===== src/rtl/floo_axis_beat_serializer.sv =====
// floo_axis_beat_serializer: splits one wide AXIS word into NumBeats narrow
// beats, LSB first, with last/index sideband and a zero-bubble reload path.
module floo_axis_beat_serializer #(
  parameter int unsigned DataWidth = 72,
  parameter int unsigned BeatWidth = 16
) (
  input  logic                                  clk_i,
  input  logic                                  rst_ni,
  input  logic                                  in_valid_i,
  output logic                                  in_ready_o,
  input  logic [DataWidth-1:0]                  in_data_i,
  output logic                                  out_valid_o,
  input  logic                                  out_ready_i,
  output logic [BeatWidth-1:0]                  out_data_o,
  output logic                                  out_last_o,
  output logic [((DataWidth + BeatWidth - 1) / BeatWidth > 1 ?
                 $clog2((DataWidth + BeatWidth - 1) / BeatWidth) : 1)-1:0] out_idx_o,
  output logic                                  busy_o
);

  localparam int unsigned NumBeats  = (DataWidth + BeatWidth - 1) / BeatWidth;
  localparam int unsigned CntWidth  = (NumBeats > 1) ? $clog2(NumBeats) : 1;
  localparam int unsigned SregWidth = NumBeats * BeatWidth;
  localparam logic [CntWidth-1:0] LastIdx = CntWidth'(NumBeats - 1);

  typedef enum logic {
    StIdle = 1'b0,
    StSend = 1'b1
  } state_e;

  state_e               r_state;
  logic [SregWidth-1:0] r_sreg;
  logic [CntWidth-1:0]  r_cnt;
  logic                 r_last;

  logic                 w_out_hs;
  logic                 w_in_hs;
  logic                 w_in_ready;

  // Handshake decode; ready depends on downstream ready only, never on in_valid_i.
  always_comb begin
    w_out_hs   = (r_state == StSend) & out_ready_i;
    w_in_ready = (r_state == StIdle) | (w_out_hs & r_last);
    w_in_hs    = in_valid_i & w_in_ready;
  end

  // State, shift register, beat counter and registered last flag.
  always_ff @(posedge clk_i or negedge rst_ni) begin
    if (!rst_ni) begin
      r_state <= StIdle;
      r_sreg  <= '0;
      r_cnt   <= '0;
      r_last  <= 1'b0;
    end else if (w_in_hs) begin
      // Load from idle or reload on the final beat: beat 0 shows next cycle.
      r_state <= StSend;
      r_sreg  <= SregWidth'(in_data_i);
      r_cnt   <= '0;
      r_last  <= (NumBeats == 1);
    end else if (w_out_hs) begin
      if (r_last) begin
        r_state <= StIdle;
        r_last  <= 1'b0;
      end else begin
        r_sreg  <= r_sreg >> BeatWidth;
        r_cnt   <= r_cnt + CntWidth'(1);
        r_last  <= ((r_cnt + CntWidth'(1)) == LastIdx);
      end
    end
  end

  // Outputs come straight from registers except the ready path.
  always_comb begin
    in_ready_o  = w_in_ready;
    out_valid_o = (r_state == StSend);
    busy_o      = (r_state == StSend);
    out_data_o  = r_sreg[BeatWidth-1:0];
    out_last_o  = r_last;
    out_idx_o   = r_cnt;
  end

endmodule


===== config.mk =====
export PLATFORM = ihp-sg13g2
export DESIGN_NAME = floo_axis_beat_serializer
export DESIGN_NICKNAME = d
export VERILOG_FILES = /design/src/rtl/floo_axis_beat_serializer.sv
export SDC_FILE = /design/constraint.sdc
export NUM_CORES = 1
export LEC_CHECK = 0
export ABC_AREA = 1
export BUFFER_PORTS_ARGS = -buffer_cell sg13g2_buf_2
export CELL_PAD_IN_SITES_DETAIL_PLACEMENT = 2
export CELL_PAD_IN_SITES_GLOBAL_PLACEMENT = 2
export CORE_ASPECT_RATIO = 1.4
export CORE_MARGIN = 24
export CORE_UTILIZATION = 39
export CTS_BUF_LIST = sg13g2_buf_4
export DETAILED_ROUTE_END_ITERATION = 16
export PLACE_DENSITY_LB_ADDON = 0.1
export SYNTH_ARGS = -nofsm -noshare
export SYNTH_HDL_FRONTEND = slang
export SYNTH_SLANG_ARGS = --single-unit

===== constraint.sdc =====
create_clock -name clk_i -period 2.5 [get_ports clk_i]
set_input_delay 0 -clock clk_i [delete_from_list [all_inputs] [get_ports clk_i]]
set_output_delay 0 -clock clk_i [all_outputs]
set_load 0.02 [all_outputs]

======== Yosys cells after proc, flatten, opt, wreduce, memory -nomap -nowiden ========
Cells that the tools add are included.
operators by class
  equal/unequal tests ..................... 2
  add/subtract/negate cells ............... 1
  mux-type cells .......................... 12
  reduce and logical (&&, ||, !) cells .... 4
  bitwise logic cells ..................... 5
operators with widths
  kind                                            number
  two-way mux 80 bit                              3
  two-way mux 3 bit                               3
  two-way mux 1 bit                               6
  AND reduction 2 bit                             2
  nonzero test 2 bit                              2
  adder 3 x 1 -> 3 bit (second input constant)    1
  bitwise AND 1 bit                               3
  == test 3 bit (second input constant)           1
  != test 2 x 1 -> 1 bit (second input constant)  1
  inverter 1 bit                                  1
  OR 1 bit                                        1
word-level totals
  output and inout bits ................... 23
  register bits ........................... 85
  input bits .............................. 76
  word-level logic and storage cells ...... 28

======== Depth between registers and ports, before layout ========
Gate-level depths: netlist of the first run.
  depth in word-level cells ............... 6
  depth in mapped cells ................... 9
  mapped depth without buffers ............ 6

======== Worst setup path after synthesis of the first run ========
OpenSTA, ideal clock, no wires.
  path kind ............................... reg-to-reg
  start point ............................. register r_last (netlist: out_last_o)
  end point ............................... register r_sreg[10]
  cell stages (with the launch flop) ...... 9
  setup time .............................. 0.117 ns
  clock period less this slack ............ 0.904 ns
  data arrival time ....................... 0.787 ns
  path slack .............................. 1.596 ns
  required time ........................... 2.383 ns
  cells stage by stage .................... dfrbpq_1 nand2_2 nand2_2 nand2_2 buf_16 buf_16 nand2_2 nand3_1 nand2_1
between the ends
  word-level cells in the longest chain between the ends .. 5
  elaborated cells on any way between the ends .. 7
  those cells by class .................... 1 x eq/ne; 1 x mux; 3 x bitwise; 2 x reduce/logical
RTL lines
  element                                                                               line  text
  from (decl)                                                                           34    logic r_last;
  from (signal assigned)                                                                59    r_last <= (NumBeats == 1);
  from (signal assigned)                                                                67    r_last <= ((r_cnt + CntWidth'(1)) == LastIdx);
  bitwise AND 1 bit                                                                     43    w_in_ready = (r_state == StIdle) | (w_out_hs & r_last);
  OR 1 bit                                                                              43
  bitwise AND 1 bit                                                                     44    w_in_hs = in_valid_i & w_in_ready;
  != test 2 x 1 -> 1 bit (no source line) / nonzero test 2 bit (equally long branches)  -
  AND reduction 2 bit (no source line)                                                  -
  to (signal assigned)                                                                  57    r_sreg <= SregWidth'(in_data_i);
  to (signal assigned)                                                                  65    r_sreg <= r_sreg >> BeatWidth;
  to (decl)                                                                             32    logic [SregWidth-1:0] r_sreg;
Several ways; a longest one is shown, not always the timed one.
A chain may end at the register's enable or synchronous reset.

======== Final worst setup path of the first run ========
  start point ............................. register r_state (netlist: busy_o)
  end point ............................... register r_sreg[40]
between the ends
  word-level cells in the longest chain between the ends .. 6
  elaborated cells on any way between the ends .. 9
  those cells by class .................... 1 x eq/ne; 1 x mux; 5 x bitwise; 2 x reduce/logical
RTL lines
  element                                                                               line  text
  from (decl)                                                                           31    state_e r_state;
  from (signal assigned)                                                                50    r_state <= StIdle;
  from (signal assigned)                                                                56    r_state <= StSend;
  from (signal assigned)                                                                62    r_state <= StIdle;
  bitwise AND 1 bit                                                                     42    w_out_hs = (r_state == StSend) & out_ready_i;
  bitwise AND 1 bit                                                                     43
  OR 1 bit                                                                              43
  bitwise AND 1 bit                                                                     44
  != test 2 x 1 -> 1 bit (no source line) / nonzero test 2 bit (equally long branches)  -
  AND reduction 2 bit (no source line)                                                  -
Several ways; a longest one is shown, not always the timed one.

==> results of run 1 <==
-- worst max-delay path: stages (launching register included) --
cell      delay, ps
dfrbpq_1        250
nand2_2          80
a21oi_2         170
buf_1           210
buf_1           210
buf_1           200
buf_1           200
nand3_1         130
nand2_1          40
-- power by group --
part / switching, W / internal, W
Clock: 0.000284 / 0.000251
Sequential: 0.000155 / 0.00237
Combinational: 0.000840 / 0.000557
Total: 0.00128 / 0.00318
-- layer usage --
metal / track usage (%) / vias to the layer above
Metal1: - / 2133
Metal2: 17.1 / 1753
Metal3: 10.4 / 20
Metal4: 0 / 0
Metal5: 0 / -
-- layout make-up --
type                    instances  share of cell area (%)
clock buffers                  17                    2.55
clock inverters                 3                   0.169
inverters                     118                    6.92
multi-input cells             334                    30.4
flip-flops and latches         77                    39.0
repair buffers                201                    20.9
-- final timing paths --
kind,slack (ps),startpoint,to
max,870,busy_o,r_sreg[40]
min,6,in_data_i[9],r_sreg[9]
max reg2reg,870,busy_o,r_sreg[40]
min reg2reg,300,r_sreg[29],r_sreg[29]
max in group asynchronous,1480,rst_ni,r_sreg[40]
min in group asynchronous,280,rst_ni,out_idx_o[1]
-- synth_stat cells, drive strengths merged --
| master | n | area, um^2 |
|---|---|---|
| nand2 | 193 | 1650 |
| a21oi | 3 | 32.7 |
| xnor2 | 1 | 14.5 |
| nand3 | 115 | 1040 |
| nor3 | 1 | 9.07 |
| o21ai | 18 | 163 |
| nor2 | 2 | 18.1 |
| dfrbpq | 77 | 3770 |
| inv | 118 | 670 |
| nand2b | 1 | 9.07 |
| buf | 52 | 860 |
-- metrics by stage --
stage / util, % / worst slack [ps] / instance area (um^2)
floorplan: - / 1600 / 8250
global placement: 42.6 / 967 / 8710
detailed placement: 42.6 / 891 / 8710
CTS: 47.1 / 852 / 9630
global route: 47.3 / 720 / 9680
finish: 47.3 / 874 / 9680
-- registers in the layout, indices dropped and copies added, names as in the netlist --
signal      count
busy_o          1
out_idx_o       3
out_last_o      1
r_sreg         72
-- cells by family after synthesis --
kind of cell / synth area share (%)
AND/OR/NAND/NOR: 33.2
buffers and inverters: 18.5
flip-flops: 45.7
AO/OA/AOI/OAI: 2.38
XOR/XNOR: 0.176
==> summary.md, run 1 <==
| Metric | Value |
|---|---|
| Htree depth | `4` |
| Setup repair bufs after CTS | `0` |
| GRT overflow | `0` |
| Mean Syn Cell Area | `around 14 um^2` |
| Worst slew pin tran | `249 ps` |
| Max clock buf depth | `2` |
| Highest Signal Layer | `Metal4` |
| Period minus WS final | `around 1600 ps` |
| CTS tree | `done` |
| Tot Pwr | `~0.0045 W` |
| DRC Markers | `0` |
| Routed Antenna Nets | `0` |
| Layout Cells excl Fill | `750` |
| Number of global-route vias before repair | `around 4,500` |
| Multi-input logic area | `2940 um^2` |
| Leading cell type in the layout, fill and taps excluded | `nand2_1` |
| First-pass GRT wire length | `between 20,000 and 30,000 um` |
| Clk_skew | `between 6 and 7 ps` |
| Commonest non-fill, non-tap cells in the layout | `nand2_1, inv_1, nand3_1` |
| Lkg Pwr | `709 nW` |
| Final Hold Slack | `6.48 ps` |
| Max-cap viol count | `0` |
| Total track usage | `~6.7%` |
| Initial core utilization | `about 40%` |
| Max-slew headroom | `90.1%` |
| Final hold violation count | `0` |
| Fill count | `approximately 1,400` |
| Max-slew violations | `0` |
| DR WL Metal4 | `~74 um` |
| DP Wirelength | `~14,000 um` |
| Post-CTS Hold Buffers | `40` |
| Failing checks | `max-fanout violations` |
| Final TNS setup | `0 ps` |
| WP data required | `2670 ps` |
| PortBufs | `a little under 100` |
| Final setup violation count | `0` |
| Final WL | `between 15,000 and 20,000 um` |
| Core ar. | `roughly 20,000 um^2` |
| Max-fanout violation count | `1` |
| WL Metal3 | `7840 um` |
| Die Wd | `between 150 and 200 um` |
| CTS resizes | `0` |
| Status | `complete, but fails checks` |
| Synth-to-Final Area Change | `17.3%` |
| Cells after Synth | `581` |
| Mapped Area | `8250 um^2` |
| N_taps | `0` |
| R2R depth | `8` |
| Worst VDD drop | `around 15,000 uV` |
| RSZ-0062 raised after global routing | `false` |
| Share of post-route cells with drive strength above 1 | `between 20% and 30%` |
| Mapped Nets | `~660` |
| Final Wtd Congestion | `about 0.51` |
| Cell Rows | `44` |
| Seq cells post-synth | `77` |
| Synthesis Warnings | `1` |
| Initial antenna violation count | `0` |
| Clk Latency, worst-skew pair | `between 200 and 300 ps` |
| Via density | `roughly 5.2` |
| PwrDens | `461 nW/um^2` |
| Wire per inst | `approximately 24 um` |
| Die area | `between 30,000 and 40,000 um^2` |
| Max frequency | `approximately 610 MHz` |
| DP Cell Count | `approximately 690` |
| Crit path kind | `reg -> reg` |
| Max FO, Critical Path | `8` |
| Fin nets | `a little over 800` |
| Metal2 WL | `approximately 10,000 um` |
| Clock root cell | `buf_4` |
| DR iter-0 viols | `about 170` |
| Min-delay worst type | `in -> reg` |
| Sink Count | `77` |
| Die Y | `220 um` |
| FF+latch area | `roughly 3800 um^2` |
| Clock transition at path regs | `~40 ps` |
| CP endpoint kind | `register` |
| Sequential area share after synthesis | `~46%` |
| Largest net degree at the start of global routing | `17` |
| Antenna diodes | `0` |
| Hold Path Depth | `5` |
| Fin crit share | `between 60% and 70%` |
| Worst EP arrival | `1800 ps` |
| Num CTS Buffers | `17` |
| Synth cell types | `21` |
| Via count | `a little under 4,000` |
| I/O pins | `99` |
| Startpoint Class | `register` |
| DRT Pass-1 Iters | `4` |
(Power assumes the default switching activity.)
==> inputs of run 2 (changes only) <==
--- a/config.mk
+++ b/config.mk
@@ -5,13 +5,13 @@
 export SDC_FILE = /design/constraint.sdc
 export NUM_CORES = 1
 export LEC_CHECK = 0
-export ABC_AREA = 1
+export ABC_AREA = 0
 export BUFFER_PORTS_ARGS = -buffer_cell sg13g2_buf_2
 export CELL_PAD_IN_SITES_DETAIL_PLACEMENT = 2
 export CELL_PAD_IN_SITES_GLOBAL_PLACEMENT = 2
 export CORE_ASPECT_RATIO = 1.4
 export CORE_MARGIN = 24
-export CORE_UTILIZATION = 39
+export CORE_UTILIZATION = 37
 export CTS_BUF_LIST = sg13g2_buf_4
 export DETAILED_ROUTE_END_ITERATION = 16
 export PLACE_DENSITY_LB_ADDON = 0.1
==> constraint.sdc (replaced) <==
create_clock -name clk_i -period 1.6 [get_ports clk_i]
set_input_delay 0 -clock clk_i [delete_from_list [all_inputs] [get_ports clk_i]]
set_output_delay 0 -clock clk_i [all_outputs]
set_load 0.02 [all_outputs]
==> run 2 against run 1 <==
  * The flow still finishes with violations (max-fanout violations)
  * Register-to-register slack got worse by 700 ps
  * First-iteration DRC count increased by 17%
  * Power up 60%
  * Via count increased by 7.3%
  * Die area decreased by 0.24%
  * Non-clock buffer count grew 51
  * Critical path type unchanged
  * Critical path depth shrank 1
  * Synthesized cell count decreased by 15%
  * Worst setup slack lost 700 ps
==> summary.md, run 2 <==
| Metric | Value |
|---|---|
| Status | `complete, but fails checks` |
| Failing checks | `max-fanout violations` |
| Die Wd | `171 um (-0.12%)` |
| Metal2 WL | `11,900 um (+15%)` |
| Dpl ws | `189 ps (-702 ps)` |
| Synth cell types | `20 (-4.8%)` |
| R2R Path Start | `busy_o` |
| Tot Pwr | `0.00713 W (+60%)` |
| Core ar. | `20,400 um^2 (-0.39%)` |
| Setup repair bufs after CTS | `0 (unchanged)` |
| Post-CTS Hold Buffers | `75 (+88%)` |
| Initial antenna violation count | `0 (unchanged)` |
| PortBufs | `98 (unchanged)` |
| R2r setup slk | `170 ps (-700 ps)` |
| Top reg by flops | `r_sreg` |
| Number of global-route vias before repair | `4,733 (+4.9%)` |
| CP Cell Sequence | `buf_2 -> buf_1 -> buf_1 -> buf_1 -> nand3b_1 -> o21ai_1 -> a221oi_1` |
| I/O pins | `99 (unchanged)` |
| Max-slew violations | `0 (unchanged)` |
| Commonest cells in the netlist | `dfrbpq_1, inv_1, nor2_1, o21ai_1, a221oi_1` |
| Setup ws final | `171 ps (-702 ps)` |
| Top post-synthesis cells by area | `dfrbpq_1, a221oi_1, o21ai_1` |
| Largest net degree at the start of global routing | `17 (unchanged)` |
| Synth top area share | `48.4% (+2.6 points)` |
| CP most frequent cell | `buf_1` |
| CP max stage delay | `260 ps (about the same)` |
| Highest Signal Layer | `Metal4` |
| Clock root cell | `buf_4` |
| First-pass GRT wire length | `32,600 um (+13%)` |
| Utilization after layout | `49.1% (+1.8 points)` |
| Final Wtd Congestion | `0.533 (+3.8%)` |
| GRT overflow | `0 (unchanged)` |
| Initial core utilization | `38.3% (-2.0 points)` |
| Sequential area share after synthesis | `48.4% (+2.6 points)` |
| Max-fanout violation count | `1 (unchanged)` |
| WP data required | `1760 ps (-910 ps)` |
| Synth-to-Final Area Change | `28.3%` |
| Fin crit share | `89.3% (+24 points)` |
| CTS resizes | `0 (unchanged)` |
| Synth area leader | `dfrbpq_1` |
| Fill count | `1,323 (-3.9%)` |
| PwrDens | `713 nW/um^2 (+55%)` |
| Multi-input logic area | `2860 um^2 (-3.0%)` |
| Setup crit end | `r_sreg[13]` |
| N_taps | `0 (unchanged)` |
| Num CTS Buffers | `17 (unchanged)` |
| Mapped Nets | `568 (-14%)` |
| Mapped Area | `7800 um^2 (-5.4%)` |
| Startpoint Class | `register` |
| Clk_skew | `5.50 ps (-1.34 ps)` |
| Lkg Pwr | `697 nW (-1.7%)` |
| RSZ-0062 raised after global routing | `false` |
| Die area | `37,500 um^2 (-0.24%)` |
| DRC Markers | `0 (unchanged)` |
| Max reg flops | `72 (unchanged)` |
| Max clock buf depth | `2 (unchanged)` |
| Reg2Reg Capture Point | `r_sreg[13]` |
| Clock transition at path regs | `50 ps (about the same)` |
| Max frequency | `700 MHz (+14%)` |
| Max FO, Critical Path | `8 (unchanged)` |
| Share of post-route cells with drive strength above 1 | `17.2% (-8.4 points)` |
| Wire per inst | `29.4 um (+21%)` |
| Slowest-stage cell, CP | `dfrbpq_1` |
| Total track usage | `7.66% (+0.94 points)` |
| Commonest non-fill, non-tap cells in the layout | `buf_2, inv_1, dfrbpq_1` |
| Die Y | `220 um (-0.13%)` |
| Antenna diodes | `0 (unchanged)` |
| Worst slew pin tran | `362 ps (+114 ps)` |
| Final hold violation count | `0 (unchanged)` |
| Final Hold Slack | `251 ps (+245 ps)` |
| Sink Count | `77 (unchanged)` |
| Seq cells post-synth | `77 (unchanged)` |
| Via count | `4,191 (+7.3%)` |
| Max-cap viol count | `0 (unchanged)` |
| Htree depth | `4 (unchanged)` |
| DRT Pass-1 Iters | `5 (+1)` |
| Final TNS setup | `0 ps (unchanged)` |
| Dominant synthesized flop cell | `dfrbpq_1` |
| Worst VDD drop | `13,400 uV (-10%)` |
| Via density | `5.96 (+14%)` |
| DR iter-0 viols | `203 (+17%)` |
| Count leader, synth | `dfrbpq_1` |
| Critical Path Start | `busy_o` |
| FF+latch area | `3770 um^2 (unchanged)` |
| CP endpoint kind | `register` |
| Cells after Synth | `492 (-15%)` |
| DP Wirelength | `15,700 um (+9.9%)` |
| CTS tree | `done` |
| WL Metal3 | `8470 um (+8.0%)` |
| Worst EP arrival | `1580 ps (-220 ps)` |
| Synthesis Warnings | `1 (unchanged)` |
| Crit path kind | `reg -> reg` |
| Routed Antenna Nets | `0 (unchanged)` |
| Mean Syn Cell Area | `15.9 um^2 (+12%)` |
| Period minus WS final | `1430 ps (-198 ps)` |
| Final setup violation count | `0 (unchanged)` |
| Leading cell type in the layout, fill and taps excluded | `buf_2` |
| Clk Latency, worst-skew pair | `290 ps (about the same)` |
| Final WL | `20,600 um (+13%)` |
| Max-slew headroom | `85.5% (-4.5 points)` |
| R2R depth | `7 (-1)` |
| Min-delay worst type | `in -> reg` |
| Fin nets | `778 (-5.7%)` |
| DR WL Metal4 | `262 um (+250%)` |
| Cell Rows | `44 (unchanged)` |
## run 2: cell types whose count changed after synthesis, moves of 40 or more
cell and change:
nand3_1 -115, nand2_1 -100, nor2_1 +72, nand2_2 -70, a221oi_1 +57, o21ai_1 +42, nand3b_1 +40
## run 2: worst min-delay path by stage
stage / slack [ps] / depth (start not counted) / endpoint / startpoint
finish: 250 / 4 / r_sreg[58] / in_data_i[58]
global route: 220 / 4 / r_sreg[61] / in_data_i[61]
CTS: 240 / 4 / r_sreg[61] / in_data_i[61]
detailed placement: 180 / 3 / r_sreg[61] / in_data_i[61]
global placement: 180 / 3 / r_sreg[68] / in_data_i[68]
floorplan: 100 / 0 / busy_o / rst_ni
## run 2: per-stage QoR
step / instance area (um^2) / std cells
2_1_floorplan: 7800 / 492
3_3_place_gp: 8510 / 608
3_5_place_dp: 8510 / 608
4_1_cts: 10000 / 703
5_1_grt: 10000 / 703
6_report: 10000 / 703
## run 2: cell type report
type | count | area share (%)
sequential | 77 | 37.7
multi-input combinational | 279 | 28.6
timing repair buffer | 252 | 27.0
inverter | 75 | 4.08
clock buffer | 17 | 2.47
clock inverter | 3 | 0.163
## run 2: critical path: cells and delay by family (launching register included)
kind            cells  cell delay [ps]
buf+inv             4              750
flops               1              260
compound gates      2              150
simple gates        1              130
## run 2: cell families (layout without fill, tap and decap cells)
logic type      Yosys count  in the layout  share of synthesized area, %
buf+inv                 136            347                          15.0
compound gates          136            136                          20.2
xor+xnor                  1              1                         0.186
simple gates            142            142                          16.2
flops                    77             77                          48.4
## run 2: metal layers
layer,vias to the layer above,track usage (%)
Metal5,-,0
Metal4,0,0
Metal3,41,11.2
Metal2,1993,20.4
Metal1,2157,-
## run 2: power breakdown
group | internal, W | switching [W]
registers | 0.00366 | 0.000182
logic | 0.00107 | 0.00138
clock network | 0.000392 | 0.000438
